[src/rtl/btn_irq_servicer_pkg.sv]
// Shared definitions for the push-button interrupt servicer.
//   - PIO word addresses (data / irq_mask / edge_capture)
//   - write-data pattern that clears every edge_capture bit
//   - servicer FSM state encoding
package btn_irq_servicer_pkg;

    localparam logic [1:0]  ADDR_DATA = 2'd0;
    localparam logic [1:0]  ADDR_MASK = 2'd2;
    localparam logic [1:0]  ADDR_EDGE = 2'd3;

    localparam logic [31:0] CLR_ALL   = 32'hFFFF_FFFF;

    typedef enum logic [3:0] {
        ST_INIT_MASK,
        ST_IDLE,
        ST_WR_MASK,
        ST_RD_ADDR,
        ST_RD_WAIT,
        ST_RD_CAP,
        ST_CLR,
        ST_EMIT,
        ST_HOLDOFF
    } svc_state_e;

endpackage

[src/rtl/btn_irq_servicer_timer.sv]
// Debounce hold-off down-counter.
//   clk_i   : clock
//   rst_ni  : asynchronous active-low reset
//   load_i  : restart a hold-off period
//   count_i : decrement while the hold-off is in progress
//   done_o  : high once HOLDOFF_CYCLES counting cycles have elapsed since load
module btn_holdoff_timer #(
    parameter int unsigned HOLDOFF_CYCLES = 50000
) (
    input  logic clk_i,
    input  logic rst_ni,
    input  logic load_i,
    input  logic count_i,
    output logic done_o
);

    // Loading N-1 and finishing at zero gives exactly N cycles in the hold-off state.
    localparam int unsigned LOAD_VAL = (HOLDOFF_CYCLES > 0) ? HOLDOFF_CYCLES - 1 : 0;
    localparam int unsigned TW       = (LOAD_VAL > 0) ? $clog2(LOAD_VAL + 1) : 1;

    logic [TW-1:0] cnt_q, cnt_d;

    always_comb begin
        cnt_d = cnt_q;
        if (load_i) begin
            cnt_d = TW'(LOAD_VAL);
        end else if (count_i && (cnt_q != '0)) begin
            cnt_d = cnt_q - TW'(1);
        end
    end

    always_ff @(posedge clk_i or negedge rst_ni) begin
        if (!rst_ni) begin
            cnt_q <= '0;
        end else begin
            cnt_q <= cnt_d;
        end
    end

    assign done_o = (cnt_q == '0);

endmodule

[src/rtl/btn_irq_servicer.sv]
// Hardware interrupt servicer for the push-button PIO. Sole Avalon-MM master
// of the PIO: programs irq_mask after reset, services irq by reading and
// clearing edge_capture, and hands the captured set downstream as a
// valid/ready event followed by a debounce hold-off.
//   clk, reset_n           : clock, asynchronous active-low reset
//   en                     : service enable (checked only in IDLE)
//   cfg_mask, cfg_mask_wr  : request an irq_mask rewrite (last pulse wins)
//   irq                    : PIO interrupt
//   avm_*                  : registered Avalon-MM master to the PIO
//   evt_valid/ready/buttons: downstream event handshake
//   evt_count              : accepted events since reset, wrapping
//   busy                   : FSM outside IDLE
module btn_irq_servicer
    import btn_irq_servicer_pkg::*;
#(
    parameter int unsigned       N_BTN          = 2,
    parameter logic [N_BTN-1:0]  MASK_INIT      = '1,
    parameter int unsigned       HOLDOFF_CYCLES = 50000,
    parameter int unsigned       CNT_W          = 16
) (
    input  logic             clk,
    input  logic             reset_n,
    input  logic             en,
    input  logic [N_BTN-1:0] cfg_mask,
    input  logic             cfg_mask_wr,
    input  logic             irq,
    output logic [1:0]       avm_address,
    output logic             avm_chipselect,
    output logic             avm_write_n,
    output logic [31:0]      avm_writedata,
    input  logic [31:0]      avm_readdata,
    output logic             evt_valid,
    input  logic             evt_ready,
    output logic [N_BTN-1:0] evt_buttons,
    output logic [CNT_W-1:0] evt_count,
    output logic             busy
);

    svc_state_e       state_q, state_d;
    logic [1:0]       addr_q, addr_d;
    logic             cs_q, cs_d;
    logic             wn_q, wn_d;
    logic [31:0]      wdata_q, wdata_d;
    logic [N_BTN-1:0] cap_q, cap_d;
    logic             valid_q, valid_d;
    logic [N_BTN-1:0] buttons_q, buttons_d;
    logic [CNT_W-1:0] count_q, count_d;
    logic             pend_q, pend_d;
    logic [N_BTN-1:0] lat_q, lat_d;
    logic             hold_load, hold_done;

    btn_holdoff_timer #(
        .HOLDOFF_CYCLES(HOLDOFF_CYCLES)
    ) u_timer (
        .clk_i  (clk),
        .rst_ni (reset_n),
        .load_i (hold_load),
        .count_i(state_q == ST_HOLDOFF),
        .done_o (hold_done)
    );

    // Bus outputs are computed for the state being entered, so each bus cycle
    // coincides with its state. INIT_MASK is the exception: its outputs are
    // still at reset values, so its write is presented in the following cycle.
    always_comb begin
        state_d   = state_q;
        addr_d    = ADDR_DATA;
        cs_d      = 1'b0;
        wn_d      = 1'b1;
        wdata_d   = wdata_q;
        cap_d     = cap_q;
        count_d   = count_q;
        pend_d    = pend_q;
        lat_d     = lat_q;
        hold_load = 1'b0;

        case (state_q)
            ST_INIT_MASK: begin
                state_d = ST_IDLE;
                addr_d  = ADDR_MASK;
                cs_d    = 1'b1;
                wn_d    = 1'b0;
                wdata_d = 32'(MASK_INIT);
            end
            ST_IDLE: begin
                if (pend_q) begin
                    state_d = ST_WR_MASK;
                    addr_d  = ADDR_MASK;
                    cs_d    = 1'b1;
                    wn_d    = 1'b0;
                    wdata_d = 32'(lat_q);
                    pend_d  = 1'b0;
                end else if (en && irq) begin
                    state_d = ST_RD_ADDR;
                    addr_d  = ADDR_EDGE;
                end
            end
            ST_WR_MASK: state_d = ST_IDLE;
            ST_RD_ADDR: begin
                state_d = ST_RD_WAIT;
                addr_d  = ADDR_EDGE;
            end
            ST_RD_WAIT: begin
                state_d = ST_RD_CAP;
                addr_d  = ADDR_EDGE;
            end
            ST_RD_CAP: begin
                cap_d   = avm_readdata[N_BTN-1:0];
                state_d = ST_CLR;
                addr_d  = ADDR_EDGE;
                cs_d    = 1'b1;
                wn_d    = 1'b0;
                wdata_d = CLR_ALL;
            end
            ST_CLR: state_d = (cap_q == '0) ? ST_IDLE : ST_EMIT;
            ST_EMIT: begin
                if (valid_q && evt_ready) begin
                    count_d   = count_q + CNT_W'(1);
                    hold_load = 1'b1;
                    state_d   = (HOLDOFF_CYCLES == 0) ? ST_IDLE : ST_HOLDOFF;
                end
            end
            ST_HOLDOFF: if (hold_done) state_d = ST_IDLE;
            default:    state_d = ST_INIT_MASK;
        endcase

        // A request arriving in the same cycle as a mask write stays pending,
        // so the newest value is always written eventually.
        if (cfg_mask_wr) begin
            lat_d  = cfg_mask;
            pend_d = 1'b1;
        end

        valid_d   = (state_d == ST_EMIT);
        buttons_d = valid_d ? cap_d : '0;
    end

    always_ff @(posedge clk or negedge reset_n) begin
        if (!reset_n) begin
            state_q   <= ST_INIT_MASK;
            addr_q    <= ADDR_DATA;
            cs_q      <= 1'b0;
            wn_q      <= 1'b1;
            wdata_q   <= '0;
            cap_q     <= '0;
            valid_q   <= 1'b0;
            buttons_q <= '0;
            count_q   <= '0;
            pend_q    <= 1'b0;
            lat_q     <= '0;
        end else begin
            state_q   <= state_d;
            addr_q    <= addr_d;
            cs_q      <= cs_d;
            wn_q      <= wn_d;
            wdata_q   <= wdata_d;
            cap_q     <= cap_d;
            valid_q   <= valid_d;
            buttons_q <= buttons_d;
            count_q   <= count_d;
            pend_q    <= pend_d;
            lat_q     <= lat_d;
        end
    end

    assign avm_address    = addr_q;
    assign avm_chipselect = cs_q;
    assign avm_write_n    = wn_q;
    assign avm_writedata  = wdata_q;
    assign evt_valid      = valid_q;
    assign evt_buttons    = buttons_q;
    assign evt_count      = count_q;
    assign busy           = (state_q != ST_IDLE);

endmodule

[config.mk]
export PLATFORM = ihp-sg13g2
export DESIGN_NAME = btn_irq_servicer
export DESIGN_NICKNAME = d
export VERILOG_FILES = /design/src/rtl/btn_irq_servicer_pkg.sv /design/src/rtl/btn_irq_servicer_timer.sv /design/src/rtl/btn_irq_servicer.sv
export SDC_FILE = /design/constraint.sdc
export NUM_CORES = 1
export LEC_CHECK = 0
export BUFFER_PORTS_ARGS = -buffer_cell sg13g2_buf_2
export CELL_PAD_IN_SITES_DETAIL_PLACEMENT = 0
export CELL_PAD_IN_SITES_GLOBAL_PLACEMENT = 2
export CORE_UTILIZATION = 29
export CTS_BUF_LIST = sg13g2_buf_8 sg13g2_buf_16
export DETAILED_ROUTE_END_ITERATION = 10
export PLACE_DENSITY_LB_ADDON = 0.05
export SYNTH_ARGS = -nofsm -noshare
export SYNTH_HDL_FRONTEND = slang
export SYNTH_SLANG_ARGS = --single-unit
export TNS_END_PERCENT = 5
[constraint.sdc]
create_clock -name clk -period 1.1 [get_ports clk]
set_input_delay 0.22 -clock clk [delete_from_list [all_inputs] [get_ports clk]]
set_output_delay 0.22 -clock clk [all_outputs]
set_load 0.005 [all_outputs]
# --- After elaboration in Yosys (flattened, before gate mapping) ---
# Cells that the tools add are included.
classes:
  addsub: 2
  reduce_logical: 15
  eq_ne: 11
  muxes: 23
op_table:
  columns: ["operator", "n"]
  rows:
  - ["one-hot mux 32 bit (3 select lines)", 1]
  - ["2-to-1 mux 16 bit", 2]
  - ["2-to-1 mux 32 bit", 1]
  - ["one-hot mux 4 bit (8 select lines)", 1]
  - ["== test 4 x 3 -> 1 bit (second input constant)", 5]
  - ["adder 16 x 1 -> 16 bit (second input constant)", 1]
  - ["logical NOT 16 bit", 1]
  - ["2-to-1 mux 4 bit", 4]
  - ["nonzero test 16 bit", 1]
  - ["subtractor 16 x 1 -> 16 bit (second input constant)", 1]
  - ["== test 4 x 2 -> 1 bit (second input constant)", 2]
  - ["2-to-1 mux 2 bit", 4]
  - ["2-to-1 mux 1 bit", 6]
  - ["one-hot mux 2 bit (3 select lines)", 1]
  - ["== test 4 x 1 -> 1 bit (second input constant)", 1]
  - ["== test 4 bit (second input constant)", 1]
  - ["logical NOT 4 bit", 1]
  - ["inequality test 4 x 1 -> 1 bit (second input constant)", 1]
  - ["one-hot mux 1 bit (2 select lines)", 2]
  - ["AND reduction 2 bit", 2]
  - ["nonzero test 2 bit", 2]
  - ["OR reduction 2 bit", 2]
  - ["logical AND 1 bit", 3]
  - ["2-to-1 mux 3 bit", 1]
  - ["other kinds (4)", 4]
totals:
  output_inout_bits: 56
  register_bits: 80

# --- Depth between registers and ports, before layout ---
# Gate-level depths: netlist of the first run.
logic_depth:
  word_depth: 6
  depth_mapped: 6
  mapped_depth_nobuf: 4

# --- Modules after synthesis ---
# A second synthesis of the first run with hierarchy kept.
hier_totals:
  cells_unflattened: 249
  area_unflattened_um2: 4586.7
modules_own_cells:
  columns: ["mod", "seq_area_each_um2", "cells_each", "area_each_um2", "n_inst"]
  rows:
  - ["btn_irq_servicer", 1714.6, 155, 2950.2, 1]
  - ["btn_holdoff_timer", 783.8, 94, 1636.6, 1]

# --- Least setup slack after synthesis of the first run ---
# Ideal clock, no wire load.
synth_timing:
  path_type: "register to register"
  start: "register state_q[3]"
  end: "register u_timer.cnt_q[8]"
  stages_incl_launch_ff: 6
  period_less_slack_ns: 1.085
  path_slack_ns: 0.015
  arrival_time_ns: 0.963
  setup_time_ns: 0.122
  path_buffers: 1
  path_cell_list: "dfrbpq_1 nor2b_1 nand4_1 buf_4 nor4_2 mux2_1"
synth_between:
  elab_chain_len: 3
  word_cells_on_any_way: 6
  cone_classes: "eq/ne (2); mux (2); reduce/logical (2)"
synth_rtl:
  columns: ["item", "line_no", "rtl"]
  rows:
  - ["start, declared", "btn_irq_servicer.sv:39", "svc_state_e state_q, state_d;"]
  - ["start signal, assigned", "btn_irq_servicer.sv:152", "state_q <= state_d;"]
  - ["== test 4 x 3 -> 1 bit / == test 4 bit (equally long branches)", "btn_irq_servicer.sv:77, btn_irq_servicer.sv:58", null]
  - ["2-to-1 mux 1 bit / logical AND 1 bit (equally long branches)", "btn_irq_servicer.sv:77, btn_irq_servicer_timer.sv:27", null]
  - ["2-to-1 mux 16 bit / nonzero test 2 bit (equally long branches)", null, null]
  - ["end signal, assigned", "btn_irq_servicer_timer.sv:36", "cnt_q <= cnt_d;"]
  - ["end, declared", "btn_irq_servicer_timer.sv:21", "logic [TW-1:0] cnt_q, cnt_d;"]
# Several ways; a longest one is shown, not always the timed one.
# A chain may end at the register's enable or synchronous reset.

# --- Worst setup path in the final report of the first run ---
layout_timing:
  start: "register u_timer.cnt_q[0]"
  end: "register u_timer.cnt_q[8]"
layout_between:
  elab_chain_len: 3
  word_cells_on_any_way: 6
  cone_classes: "add/sub (1); mux (2); reduce/logical (3)"
layout_rtl:
  columns: ["item", "line_no", "rtl"]
  rows:
  - ["subtractor 16 x 1 -> 16 bit / nonzero test 16 bit (equally long branches)", "btn_irq_servicer_timer.sv:28, btn_irq_servicer_timer.sv:27", null]
  - ["2-to-1 mux 16 bit / logical AND 1 bit (equally long branches)", "btn_irq_servicer_timer.sv:27", "end else if (count_i && (cnt_q != '0)) begin"]
  - ["2-to-1 mux 16 bit / nonzero test 2 bit (equally long branches)", null, null]
# Several ways; a longest one is shown, not always the timed one. The select of a mux whose other input is x is not followed.

==> flow_results.org, run 1 <==
** Run status
- The flow ran to the end, and the final reports show no timing, DRC or antenna violations.

** Yosys
- Distinct cell type count of the synthesized netlist :: 30
- Synth Warn # :: 1
- Synthesized cell area :: 4688 um^2
- Synthesis inferred 51 register bits.
- Post-Synthesis Net Count :: 313
- Fraction of the yosys area taken by sequential cells :: 53.29%
- In the synthesized netlist, the number of instances is 273.
- Dividing the synthesized area by the synthesized cell count gives 17.17 um^2.

** Global routing
- Number of global-route vias before repair :: 2,298
- The first global-routing pass estimated 14,950 um of wire.
- Overall routing resource usage :: 5.044%
- Global route total overflow :: 0
- Pin count of the biggest net entering global routing :: 9
- Antenna violations before repair :: 0

** Pwr
- Fraction of power spent switching nets :: 24.97%
- After layout, the design draws a total of roughly 5.8 mW.
- IR analysis of the VDD net gives a maximum drop of 0.01415 V.
- Fraction of power consumed by combinational cells :: 27.4%
- Power per cell area :: about 990 nW/um^2
- Sequential share of power :: 53.6%
- Leakage :: 649.7 nW
- Proportion of power drawn by the clock network :: between 10% and 20%
- Switching power total :: between 1 and 1.5 mW
- Cell internal power was estimated by the tool at 4.384 mW.

** Clock tree
- Clock tree from TritonCTS :: built
- After clock tree synthesis, the clock-pin slew on the worst setup and hold paths is 0.03 ns.
- For this design, the sink count on the clock tree is 51.
- Number of H-tree branching levels :: 3
- The tree is rooted in a sg13g2_buf_8.
- Clock network latency to the later pin of the worst-skew pair :: ~0.17 ns
- The clock passes through at most 2 buffers.
- Clock buffers created by TritonCTS :: 9
- For this design, the CTS-stage hold fixing added 0 buffers.

** Placement
- OpenSTA, run right after detailed placement, puts the worst setup slack at -0.07931 ns.
- The placed instances occupy a cell area of between 5000 and 6000 um^2.
- Placer's final routability congestion estimate :: between 0.4 and 0.5
- The HPWL after detailed placement is 7370 um.
- Port buffering added between 60 and 70 buffers.

** Floorplanning
- Area inside the core boundary :: 15,810 um^2
- Vertical die dimension :: 162.2 um
- The floorplan step set the die width to between 150 and 200 um.
- Number of top-level pins :: 96
- Initial core utilization :: 29.66%
- Tap cell count :: 0
- Standard-cell row count :: 33
- The floorplan step defined a die boundary enclosing 26,290 um^2.

** Worst setup path
- Crit Path Class :: flop to flop
- The setup check on the worst reg-to-reg path leaves a slack of 0.008 ns.
- The worst setup path is launched from a flop.
- The startpoint identified for the worst register-to-register timing path is u_timer.cnt_q[0].
- Critical Path Sink Type :: flop
- In this run the worst setup path begins at u_timer.cnt_q[0].
- Buffers plus inverters on the worst setup path :: 1
- Worst Path Arrival :: 1.15 ns
- STA puts the critical path data required time at 1.16 ns.
- Most prevalent standard cell on the critical path :: sg13g2_nor4_2
- Critical path's top delay family :: simple AND/OR/NAND/NOR gates
- Cell with the largest stage delay on the worst path :: sg13g2_nor4_2
- Largest incremental delay on the critical path :: 0.21 ns
- The critical path goes through nor4_2 > nand4_1 > buf_4 > nor4_2 > mux2_1.
- Of all nets on the critical path, the largest fanout is 3.

** STA
- Setup slack on the critical path of the routed design comes to 0.008196 ns.
- Slew margin rel. :: 90.23%
- Final hold analysis gives a worst-case slack of between 0.2 and 0.25 ns.
- Achievable clock frequency :: 915.9 MHz
- Unrepaired setup endpoints after global routing :: yes
- The clock period could shrink to around 1.1 ns.
- The final hold violation count was 0.
- Of the available clock period, the critical path in the final layout requires 99.25%.
- The max-fanout violation count is 0.
- Setup violations remaining at the end of the flow were counted as 0.
- For the pin with the worst max-slew slack, the measured transition is 0.2450 ns.
- Max Clock Skew :: 0.002979 ns
- The max-slew violation count came to 0.

** Finish
- In the final layout, the share of cells above drive strength 1 is 28.61%.
- Once layout is complete, the utilization of the core stands at between 30% and 40%.
- Total Nets Final :: 425
- Layout overhead on the synthesized area :: 26.12%
- Antenna cell count :: 0
- Layout Cell Area excl Fill :: 5913 um^2

** Detailed routing
- Antenna Nets Post-Route :: 0
- In the routed design, unresolved DRC markers number 0.
- Total via count in the routed design :: 2,136
- After detailed routing, the Metal3 layer carries 4420 um of wire.
- After detailed routing, the average wire length per cell comes to 24.08 um.
- Initial DRT Pass Iterations :: 3
- Number of violations reported at the end of detailed-routing iteration 0 :: slightly below 80
- Summed over all nets, wire length on Metal4 after detailed routing comes to ~7 um.
- For this block, the routed nets add up to 9344 um of wire.
- After detailed routing, the number of vias per cell comes to between 5 and 6.
- Routed length on Metal2 :: 4916 um

** Job
- Across the run, the number of max-cap violations was 0.

** Worst hold path
- The startpoint identified for the worst hold timing path is cfg_mask_wr.
- Worst min-delay path category :: input port to flop
[logic make-up after synthesis]
| kind of cell | Yosys count | synth area share (%) |
|---|---|---|
| AO/OA/AOI/OAI | 45 | 9.248 |
| XOR/XNOR | 16 | 4.954 |
| buffers and inverters | 52 | 8.475 |
| flip-flops | 51 | 53.29 |
| multiplexers | 7 | 2.709 |
| AND/OR/NAND/NOR | 102 | 21.32 |
[area by class of cell]
| class | count | area [um^2] |
|---|---|---|
| multi-input cells | 170 | 1829 |
| clock inverters | 5 | 27.22 |
| fillers | 1025 | 9894 |
| repair buffers | 140 | 1274 |
| flip-flops and latches | 51 | 2500 |
| clock buffers | 9 | 212.3 |
| inverters | 13 | 70.76 |
[path summary, 6_finish.rpt]
kind / endpoint / cells after the start
max in group asynchronous: evt_count[13] / 3
min reg2reg: evt_count[15] / 1
min in group asynchronous: u_timer.cnt_q[15] / 1
min: pend_q / 2
max reg2reg: u_timer.cnt_q[8] / 5
max: u_timer.cnt_q[8] / 5
[Yosys cell counts (all sizes together)]
master | instances | share of area [%]
dfrbpq | 51 | 53
buf | 39 | 7.0
o21ai | 26 | 5.0
nand2 | 22 | 3.5
nand3 | 20 | 3.9
inv | 13 | 1.5
xnor2 | 13 | 4.0
a21oi | 12 | 2.3
nor2 | 11 | 1.7
mux2 | 7 | 2.7
nand4 | 7 | 1.6
nor4 | 7 | 2.8
nor3 | 6 | 1.2
and2 | 5 | 0.97
or2 | 5 | 0.97
nand2b | 4 | 0.77
nor2b | 4 | 0.77
a21o | 3 | 0.81
and4 | 3 | 0.93
nand3b | 3 | 0.81
or4 | 3 | 0.93
xor2 | 3 | 0.93
a221oi | 2 | 0.62
a22oi | 2 | 0.46
and3 | 2 | 0.54
[per-stage QoR]
step | setup TNS (ns) | instances
final | 0 | 388
after global routing | -0.6883 | 388
after CTS | 0 | 387
after detailed placement | -0.3889 | 373
after global placement | -0.5397 | 373
after floorplan | 0 | 273
[what timing repair did]
action	in CTS	in global routing
hold endpoints to repair	0	0
endpoints found under the setup margin	7	40
gates resized for setup	4	10
gates cloned	0	0
pin swaps	5	8
setup buffers	0	1
[layout by cell type (no fill, tap or decap), types with 4 or more instances in the layout]
master | netlist | layout
sg13g2_buf_2 | 2 | 80
sg13g2_nor4_2 | 5 | 6
sg13g2_nand3_1 | 20 | 20
sg13g2_nand2_1 | 21 | 20
sg13g2_nand4_1 | 7 | 7
sg13g2_and2_1 | 5 | 5
sg13g2_nor3_1 | 6 | 5
sg13g2_nor2_1 | 11 | 8
sg13g2_buf_1 | 34 | 52
sg13g2_or2_1 | 5 | 5
sg13g2_mux2_1 | 7 | 7
sg13g2_o21ai_1 | 26 | 26
sg13g2_dfrbpq_1 | 51 | 50
sg13g2_a21oi_1 | 12 | 12
sg13g2_xnor2_1 | 13 | 13
sg13g2_inv_1 | 13 | 18
sg13g2_buf_8 | 2 | 15
sg13g2_nand2b_1 | 4 | 4
[metal layers]
layer	part of all wire (%)	vias to the layer above	GRT usage (%)
Metal1	-	1186	-
Metal2	53	944	12.39
Metal3	47	6	8.240
Metal4	0.075	0	0
Metal5	0	-	0
[state kept, by name, indices dropped and copies added, names as in the netlist]
signal and count:
avm_address 2, avm_chipselect 1, avm_write_n 1, avm_writedata 3, cap_q 2, evt_buttons 2
evt_count 16, evt_valid 1, lat_q 2, pend_q 1, state_q 4, u_timer.cnt_q 16
[worst register-to-register path: stages, from the launching register on]
cell	delay (ns)
sg13g2_dfrbpq_2	0.19
sg13g2_nor4_2	0.21
sg13g2_nand4_1	0.16
sg13g2_buf_4	0.12
sg13g2_nor4_2	0.12
sg13g2_mux2_1	0.19
[power by group through the flow]
stage	clock network (mW)	logic, mW	registers [mW]
floorplan	0	0.809	3.19
global placement	0	1.58	3.15
detailed placement	0	1.57	3.15
CTS	1.15	1.61	3.13
global route	1.23	1.82	3.16
finish	1.11	1.60	3.13
(Power assumes the default switching activity.)
==> inputs of run 2 (changes only) <==
==> constraint.sdc (replaced) <==
create_clock -name clk -period 1.1 [get_ports clk]
set_input_delay 0.165 -clock clk [delete_from_list [all_inputs] [get_ports clk]]
set_output_delay 0.165 -clock clk [all_outputs]
set_load 0.005 [all_outputs]
==> flow_results.org, run 2 (synthesized netlist as in run 1, its figures left out) <==
** Run status
- Run status :: completed

** Finish
- The relative area change from synthesis to final layout was 26.16% (about the same).
- The filler-free cell count of the finished design is 390 (+0.52%).
- The number of nets in the finished design is 427 (+0.47%).
- The library cell used most frequently in the layout, excluding fill and tap cells, is sg13g2_buf_2.
- The antenna diode count is 0 (unchanged).
- Commonest non-fill, non-tap cells in the layout :: sg13g2_buf_2, sg13g2_buf_1, sg13g2_dfrbpq_1, sg13g2_o21ai_1
- The share of layout cells above drive strength 1 came to 30.00% (+1.4 points).
- Layout Cell Area excl Fill :: 5915 um^2 (about the same)
- The utilization after layout was 37.42% (about the same).

** Detailed routing
- The final routed wire length divided by cell count is 24.27 um (+0.79%).
- The number of iterations in the first detailed-routing pass came to 4 (+1).
- Number of violations reported at the end of detailed-routing iteration 0 :: 104 (+35%)
- DR DRC count :: 0 (unchanged)
- Total wire length :: 9466 um (+1.3%)
- Antenna Nets Post-Route :: 0 (unchanged)
- Via-to-Cell Ratio :: 5.579 (+1.4%)
- The routed via count came to 2,176 (+1.9%).

** STA
- Max Clock Skew :: 0.005234 ns (+0.002256 ns)
- The final hold slack was 0.1736 ns (-0.05394 ns).
- Clock period minus final worst setup slack :: 1.064 ns (-0.02788 ns)
- Number of max-slew violations in the final report :: 0 (unchanged)
- The transition time of the tightest slew-check pin came to 0.2135 ns (-0.03155 ns).
- Unrepaired setup endpoints after global routing :: yes
- Pins over their fanout limit :: 0 (unchanged)
- Achievable clock frequency :: 939.9 MHz (+2.6%)
- The worst slew slack as a fraction of its limit is 91.49% (+1.3 points).
- The worst path setup slack after routing was 0.03608 ns (+0.02788 ns).
- The share of the clock period used by the worst path was 96.72% (-2.5 points).
- The final setup violation count was 0 (unchanged).
- The final hold violation count was 0 (unchanged).

** Placement
- The area of placed instances was 5603 um^2 (about the same).
- The detailed placement HPWL came to 7453 um (+1.1%).
- The number of port buffers is 65 (unchanged).
- The number of cells in the design after placement is 375 (+0.54%).
- The worst-case setup slack after placement came to -0.04961 ns (+0.02971 ns).
- Placer's final routability congestion estimate :: 0.4579 (about the same)

** Clock tree
- Clock buffers created by TritonCTS :: 9 (unchanged)
- The number of clock sinks came to 51 (unchanged).
- The deepest level of the CTS H-tree is 3 (unchanged).
- Total of hold buffers inserted after clock tree synthesis :: 0 (unchanged)
- Maximum clock insertion buffer count :: 2 (unchanged)
- TritonCTS built the clock tree.
- Clock network latency to the later pin of the worst-skew pair :: 0.18 ns (about the same)
- Clock root cell :: sg13g2_buf_8
- Clock transition at the registers of the reported paths :: 0.03 ns (about the same)

** Floorplanning
- Number of top-level pins :: 96 (unchanged)
- Vertical die dimension :: 162.2 um (unchanged)
- Initial core utilization :: 29.66% (unchanged)
- The well tap count came to 0 (unchanged).
- Die span in x :: 162.2 um (unchanged)
- The die footprint is 26,290 um^2 (unchanged).
- The row count came to 33 (unchanged).
- The area of the core was 15,810 um^2 (unchanged).

** Global routing
- Antenna violations before repair :: 0 (unchanged)
- The via count of the first global-routing pass came to 2,374 (+3.3%).
- Pin count of the biggest net entering global routing :: 9 (unchanged)
- First-pass GRT wire length :: 15,200 um (+1.6%)
- Overall routing resource usage :: 5.074% (+0.030 points)
- Global route total overflow :: 0 (unchanged)

** Worst hold path
- The number of stages on the worst hold path came to 2 (unchanged).
- Worst min-delay path category :: input port to flop

** Pwr
- The power per unit of standard cell area came to 988.6 nW/um^2 (about the same).
- The sequential power share was 53.8% (+0.2 points).
- Proportion of power drawn by the clock network :: 18.9% (about the same)
- The internal power is 4.389 mW (+0.10%).
- The switching power of the nets is 1.458 mW (about the same).
- The proportion of power drawn by combinational gates was 27.3% (about the same).
- The static power due to leakage came to 650.3 nW (about the same).
- The maximum ir drop on the vdd rail came to 0.01281 V (-9.5%).
- Fraction of power spent switching nets :: 24.94% (-0.032 points)

** Worst setup path
- Crit Path Class :: flop to flop
- The largest fanout on the critical path was 6 (+3).
- Critical Path Sink Type :: flop
- The data arrival time of the worst path was 1.13 ns (-0.02 ns).
- Startpoint types :: flop
- Worst Reg2Reg Path Length in Cells :: 6 (+1)
- The required time at the endpoint of the critical path is 1.16 ns (about the same).

** Job
- The count of maximum capacitance violations is 0 (unchanged).
-- run 2: cell count changes in the layout (fill, tap and decap cells not counted), sizes merged --
cell	change
buf	+2
-- run 2: stage by stage --
stage / power [mW] / setup TNS, ns
after floorplan: 3.998 / 0
after global placement: 4.736 / -0.1174
after detailed placement: 4.730 / -0.2001
after CTS: 5.892 / -0.02267
after global routing: 6.194 / -0.1482
final: 5.848 / 0
-- run 2: area by class of cell --
class                           instances  area (um^2)
Clock buffer                            9        212.3
Clock inverter                          5        27.22
Fill cell                            1012         9892
Inverter                               13        70.76
Multi-Input combinational cell        170         1831
Sequential cell                        51         2508
Timing Repair Buffer                  142         1266
-- run 2: worst paths after layout --
check	from	to	slack, ns
max	u_timer.cnt_q[0]	u_timer.cnt_q[14]	0.04
min	cfg_mask_wr	pend_q	0.17
max reg2reg	u_timer.cnt_q[0]	u_timer.cnt_q[14]	0.04
min reg2reg	evt_count[15]	evt_count[15]	0.28
max in group asynchronous	reset_n	evt_count[5]	0.50
min in group asynchronous	reset_n	u_timer.cnt_q[15]	0.20
-- run 2: metal layers --
metal | track usage (%) | wire length, um | vias up
Metal4 | 0 | 17 | 2
Metal3 | 8.587 | 4508 | 14
Metal2 | 12.08 | 4939 | 969
Metal5 | 0 | 1 | -
Metal1 | - | - | 1191
-- run 2: power by group through the flow --
stage / combinational [mW] / sequential [mW] / clock [mW]
after floorplan: 0.809 / 3.19 / 0
after global placement: 1.58 / 3.15 / 0
after CTS: 1.61 / 3.13 / 1.15
after detailed placement: 1.57 / 3.16 / 0
final: 1.60 / 3.14 / 1.11
after global routing: 1.79 / 3.18 / 1.22
-- run 2: worst max-delay path, cell delays in order (launching register included) --
cell             delay (ns)
sg13g2_dfrbpq_2        0.19
sg13g2_nor4_2          0.19
sg13g2_nand4_1         0.14
sg13g2_buf_4           0.12
sg13g2_buf_4           0.09
sg13g2_or4_1           0.18
sg13g2_nand3_1         0.04
-- run 2: what timing repair did --
item | in CTS | in global routing
pin swaps | 3 | 15
resized for setup | 4 | 16
endpoints found under the setup margin | 11 | 27
setup buffers | 0 | 1
==> inputs of run 3 (changes only) <==
ABC_AREA = 1   (was not set)
CAP_MARGIN = 5   (was not set)
CORE_UTILIZATION = 28   (was 29)
==> flow_results.org, run 3 <==
** Clock tree
- The cell sitting at the root of the clock tree is a sg13g2_buf_8.
- Clock buffers created by TritonCTS :: 9 (unchanged)
- Clock network latency to the later pin of the worst-skew pair :: 0.18 ns (about the same)
- The deepest level of the CTS H-tree is 3 (unchanged).
- The number of clock sinks was 51 (unchanged).
- Maximum clock insertion buffer count :: 2 (unchanged)
- TritonCTS built the clock tree.
- Total of hold buffers inserted after clock tree synthesis :: 0 (unchanged)
- The register clock-pin slew on the reported worst setup and hold paths came to 0.03 ns (about the same).

** Floorplanning
- Standard-cell row count :: 33 (unchanged)
- Vertical die dimension :: 162.8 um (+0.43%)
- The area of the core is 15,870 um^2 (+0.38%).
- Tap cell count :: 0 (unchanged)
- Die Outline Area :: 26,520 um^2 (+0.85%)
- Die span in x :: 162.8 um (+0.43%)
- The initial standard-cell utilization of the core came to 28.84% (-0.82 points).
- The count of pins on the block boundary is 96 (unchanged).

** Global routing
- The global-route total usage across every layer came to 4.811% (-0.26 points).
- Pin count of the biggest net entering global routing :: 9 (unchanged)
- First-pass GRT wire length :: 14,370 um (-5.4%)
- Antenna violations before repair :: 0 (unchanged)
- The via count of the first global-routing pass is 2,366 (-0.34%).
- The total congestion overflow after global routing was 0 (unchanged).

** Worst setup path
- Startpoint types :: flop
- The largest fanout on the critical path was 6 (unchanged).
- The critical path in this run is classified as flop to flop.
- The worst setup path is captured at a flop.
- Worst Reg2Reg Path Length in Cells :: 10 (+4)
- Worst Path Arrival :: 1.44 ns (+0.31 ns)
- Critical path data required time :: 1.16 ns (about the same)
- Slack of the worst reg-to-reg path :: -0.28 ns (-0.32 ns)
- Reg-to-Reg Start :: u_timer.cnt_q[0]
- Endpoint of the worst-slack reg-to-reg timing path :: u_timer.cnt_q[5]

** Pwr
- The maximum ir drop on the vdd rail was 0.01207 V (-5.8%).
- Power Total :: 6.032 mW (+3.2%)
- Leakage :: 650.0 nW (about the same)
- The power per unit of standard cell area is 1019 nW/um^2 (+3.1%).

** Finish
- Total Nets Final :: 456 (+6.8%)
- The number of filler cells placed in the layout came to 1,040 (+2.8%).
- Most frequent standard cell in the layout excluding fill and tap cells :: sg13g2_buf_2
- Final core utilization :: 37.30% (-0.12 points)
- Antenna cell count :: 0 (unchanged)
- Fraction of final layout cells sized beyond drive strength 1 :: 28.40% (-1.6 points)
- In the layout the commonest cells are sg13g2_buf_2, sg13g2_buf_1, sg13g2_nand2_1, sg13g2_dfrbpq_1, sg13g2_inv_1.
- Layout overhead on the synthesized area :: 29.34%
- Layout Cell Area excl Fill :: 5919 um^2 (about the same)

** Yosys
- The synthesized instance count was 290 (+6.2%).
- Leading cell types by count after synthesis :: sg13g2_nand2_1, sg13g2_dfrbpq_1, sg13g2_inv_1
- The share of Yosys cell area claimed by the top area cell type is 54.60% (+1.3 points).
- The net count after synthesis came to 330 (+5.4%).
- By instance count, the leading cell after synthesis is sg13g2_nand2_1.
- Synth Warn # :: 1 (unchanged)
- The flip-flop and latch count after synthesis is 51 (unchanged).
- The number of different library cells in the post-synthesis netlist came to 26 (-13%).
- Top cell type by total area after synthesis :: sg13g2_dfrbpq_1
- Top area cells in the synthesized netlist :: sg13g2_dfrbpq_1, sg13g2_nand2_1, sg13g2_nand3_1
- Synthesized cell area :: 4576 um^2 (-2.4%)
- Among all flip-flop cells after synthesis, the most frequent one is sg13g2_dfrbpq_1.
- Fraction of the yosys area taken by sequential cells :: 54.60% (+1.3 points)
- The synthesized area per cell is 15.78 um^2 (-8.1%).

** STA
- Number of max-slew violations in the final report :: 0 (unchanged)
- Transition time of the tightest slew-check pin :: 0.2190 ns (+0.005503 ns)
- The max-fanout violation count is 0 (unchanged).
- Worst Setup Slack, final :: -0.2799 ns (-0.3160 ns)
- The worst slew slack as a fraction of its limit is 91.27% (-0.22 points).
- Clock period minus final worst setup slack :: 1.380 ns (+0.3160 ns)
- Setup repair after global routing could not meet its margin everywhere.
- Count of final setup violators :: 25 (+25)
- Final clock period utilization by the worst path :: 125.4% (+29 points)
- Achievable clock frequency :: 724.7 MHz (-23%)
- The final hold violation count was 0 (unchanged).
- The worst-case clock skew is 0.002508 ns (-0.002726 ns).
- Final worst hold slack :: 0.1758 ns (+0.002125 ns)

** Placement
- Placed Instance Area :: 5570 um^2 (-0.58%)
- Placer's final routability congestion estimate :: 0.4851 (+5.9%)
- Total of buffers placed on input and output ports :: 65 (unchanged)
- Post-DP HPWL :: 6899 um (-7.4%)

** Detailed routing
- The total length of routed wires is 8762 um (-7.4%).
- The count of routing violations after the opening detailed-route iteration was 78 (-25%).
- The routed via count came to 2,127 (-2.3%).
- Antenna Nets Post-Route :: 0 (unchanged)
- The number of iterations in the first detailed-routing pass came to 4 (unchanged).
- The final routed wire length divided by cell count came to 20.91 um (-14%).
- The final routed DRC violation total was 0 (unchanged).
- The detailed-route vias per instance was 5.076 (-9.0%).

** Worst hold path
- Worst min-delay path category :: input port to flop
- The path with the worst hold slack has its endpoint at pend_q.
- The worst hold path begins at cfg_mask_wr.
- Cell count of the worst hold path :: 2 (unchanged)

** Run status
- Run status :: finished with violations
- Violated checks :: negative setup slack

** Job
- Max-cap violations :: 0 (unchanged)
## run 3: critical path, cell delays in order (launching register included)
cell and delay (ns):
sg13g2_dfrbpq_1 0.18, sg13g2_nor2_2 0.07, sg13g2_nand4_1 0.15, sg13g2_nor3_2 0.11, sg13g2_nand4_1 0.17, sg13g2_nor3_2 0.12, sg13g2_nand3_1 0.13, sg13g2_nand2_2 0.10
sg13g2_buf_2 0.13, sg13g2_nand3_1 0.08, sg13g2_nand2_1 0.04
## run 3: layout make-up
type	count	area [um^2]	share of cell area [%]
Inverter	36	201.4	3.403
Sequential cell	51	2504	42.31
Multi-Input combinational cell	169	1682	28.42
Clock buffer	9	212.3	3.587
Timing Repair Buffer	149	1292	21.83
Clock inverter	5	27.22	0.4598
## run 3: timing repair
action / 4_1_cts / 5_1_grt
setup endpoints to repair: 35 / 45
gates resized for setup: 9 / 19
cloned: 0 / 0
pin swaps: 1 / 1
setup buffers: 0 / 1
## run 3: how the worst max path moves through the flow
stage	startpoint	depth (start not counted)	to
after floorplan	u_timer.cnt_q[0]	11	u_timer.cnt_q[13]
after global placement	evt_count[3]	9	evt_count[15]
after detailed placement	evt_count[3]	8	evt_count[14]
after CTS	u_timer.cnt_q[0]	10	evt_buttons[0]
after global routing	u_timer.cnt_q[0]	10	u_timer.cnt_q[5]
final	u_timer.cnt_q[0]	10	u_timer.cnt_q[5]
## run 3: cells by family after synthesis
logic type                share of synthesized area, %
buffers and inverters                            10.39
AOI/OAI and AO/OA                                3.171
xor gates and xnor gates                         6.979
muxes                                            1.190
and+or+nand+nor                                  23.67
DFF                                              54.60
## run 3: routing by layer
metal / share of wire (%) / up-vias / GRT usage, % / wire length [um]
Metal1: - / 1190 / - / -
Metal2: 51 / 930 / 11.06 / 4425
Metal3: 49 / 7 / 8.425 / 4294
Metal4: 0.48 / 0 / 0 / 42
Metal5: 0 / - / 0 / 0
## run 3: power breakdown
group	internal, mW	switching (mW)	total (mW)
logic	0.877	0.788	1.67
registers	3.11	0.166	3.28
clock network	0.616	0.471	1.09
## run 3: per-stage QoR
stage | TNS, ns | worst slack [ns] | cells
after floorplan | -9.432 | -0.5022 | 290
after CTS | -5.639 | -0.2826 | 418
after global routing | -9.631 | -0.4635 | 419
after detailed placement | -6.236 | -0.2860 | 404
final | -5.325 | -0.2799 | 419
after global placement | -5.342 | -0.3076 | 404
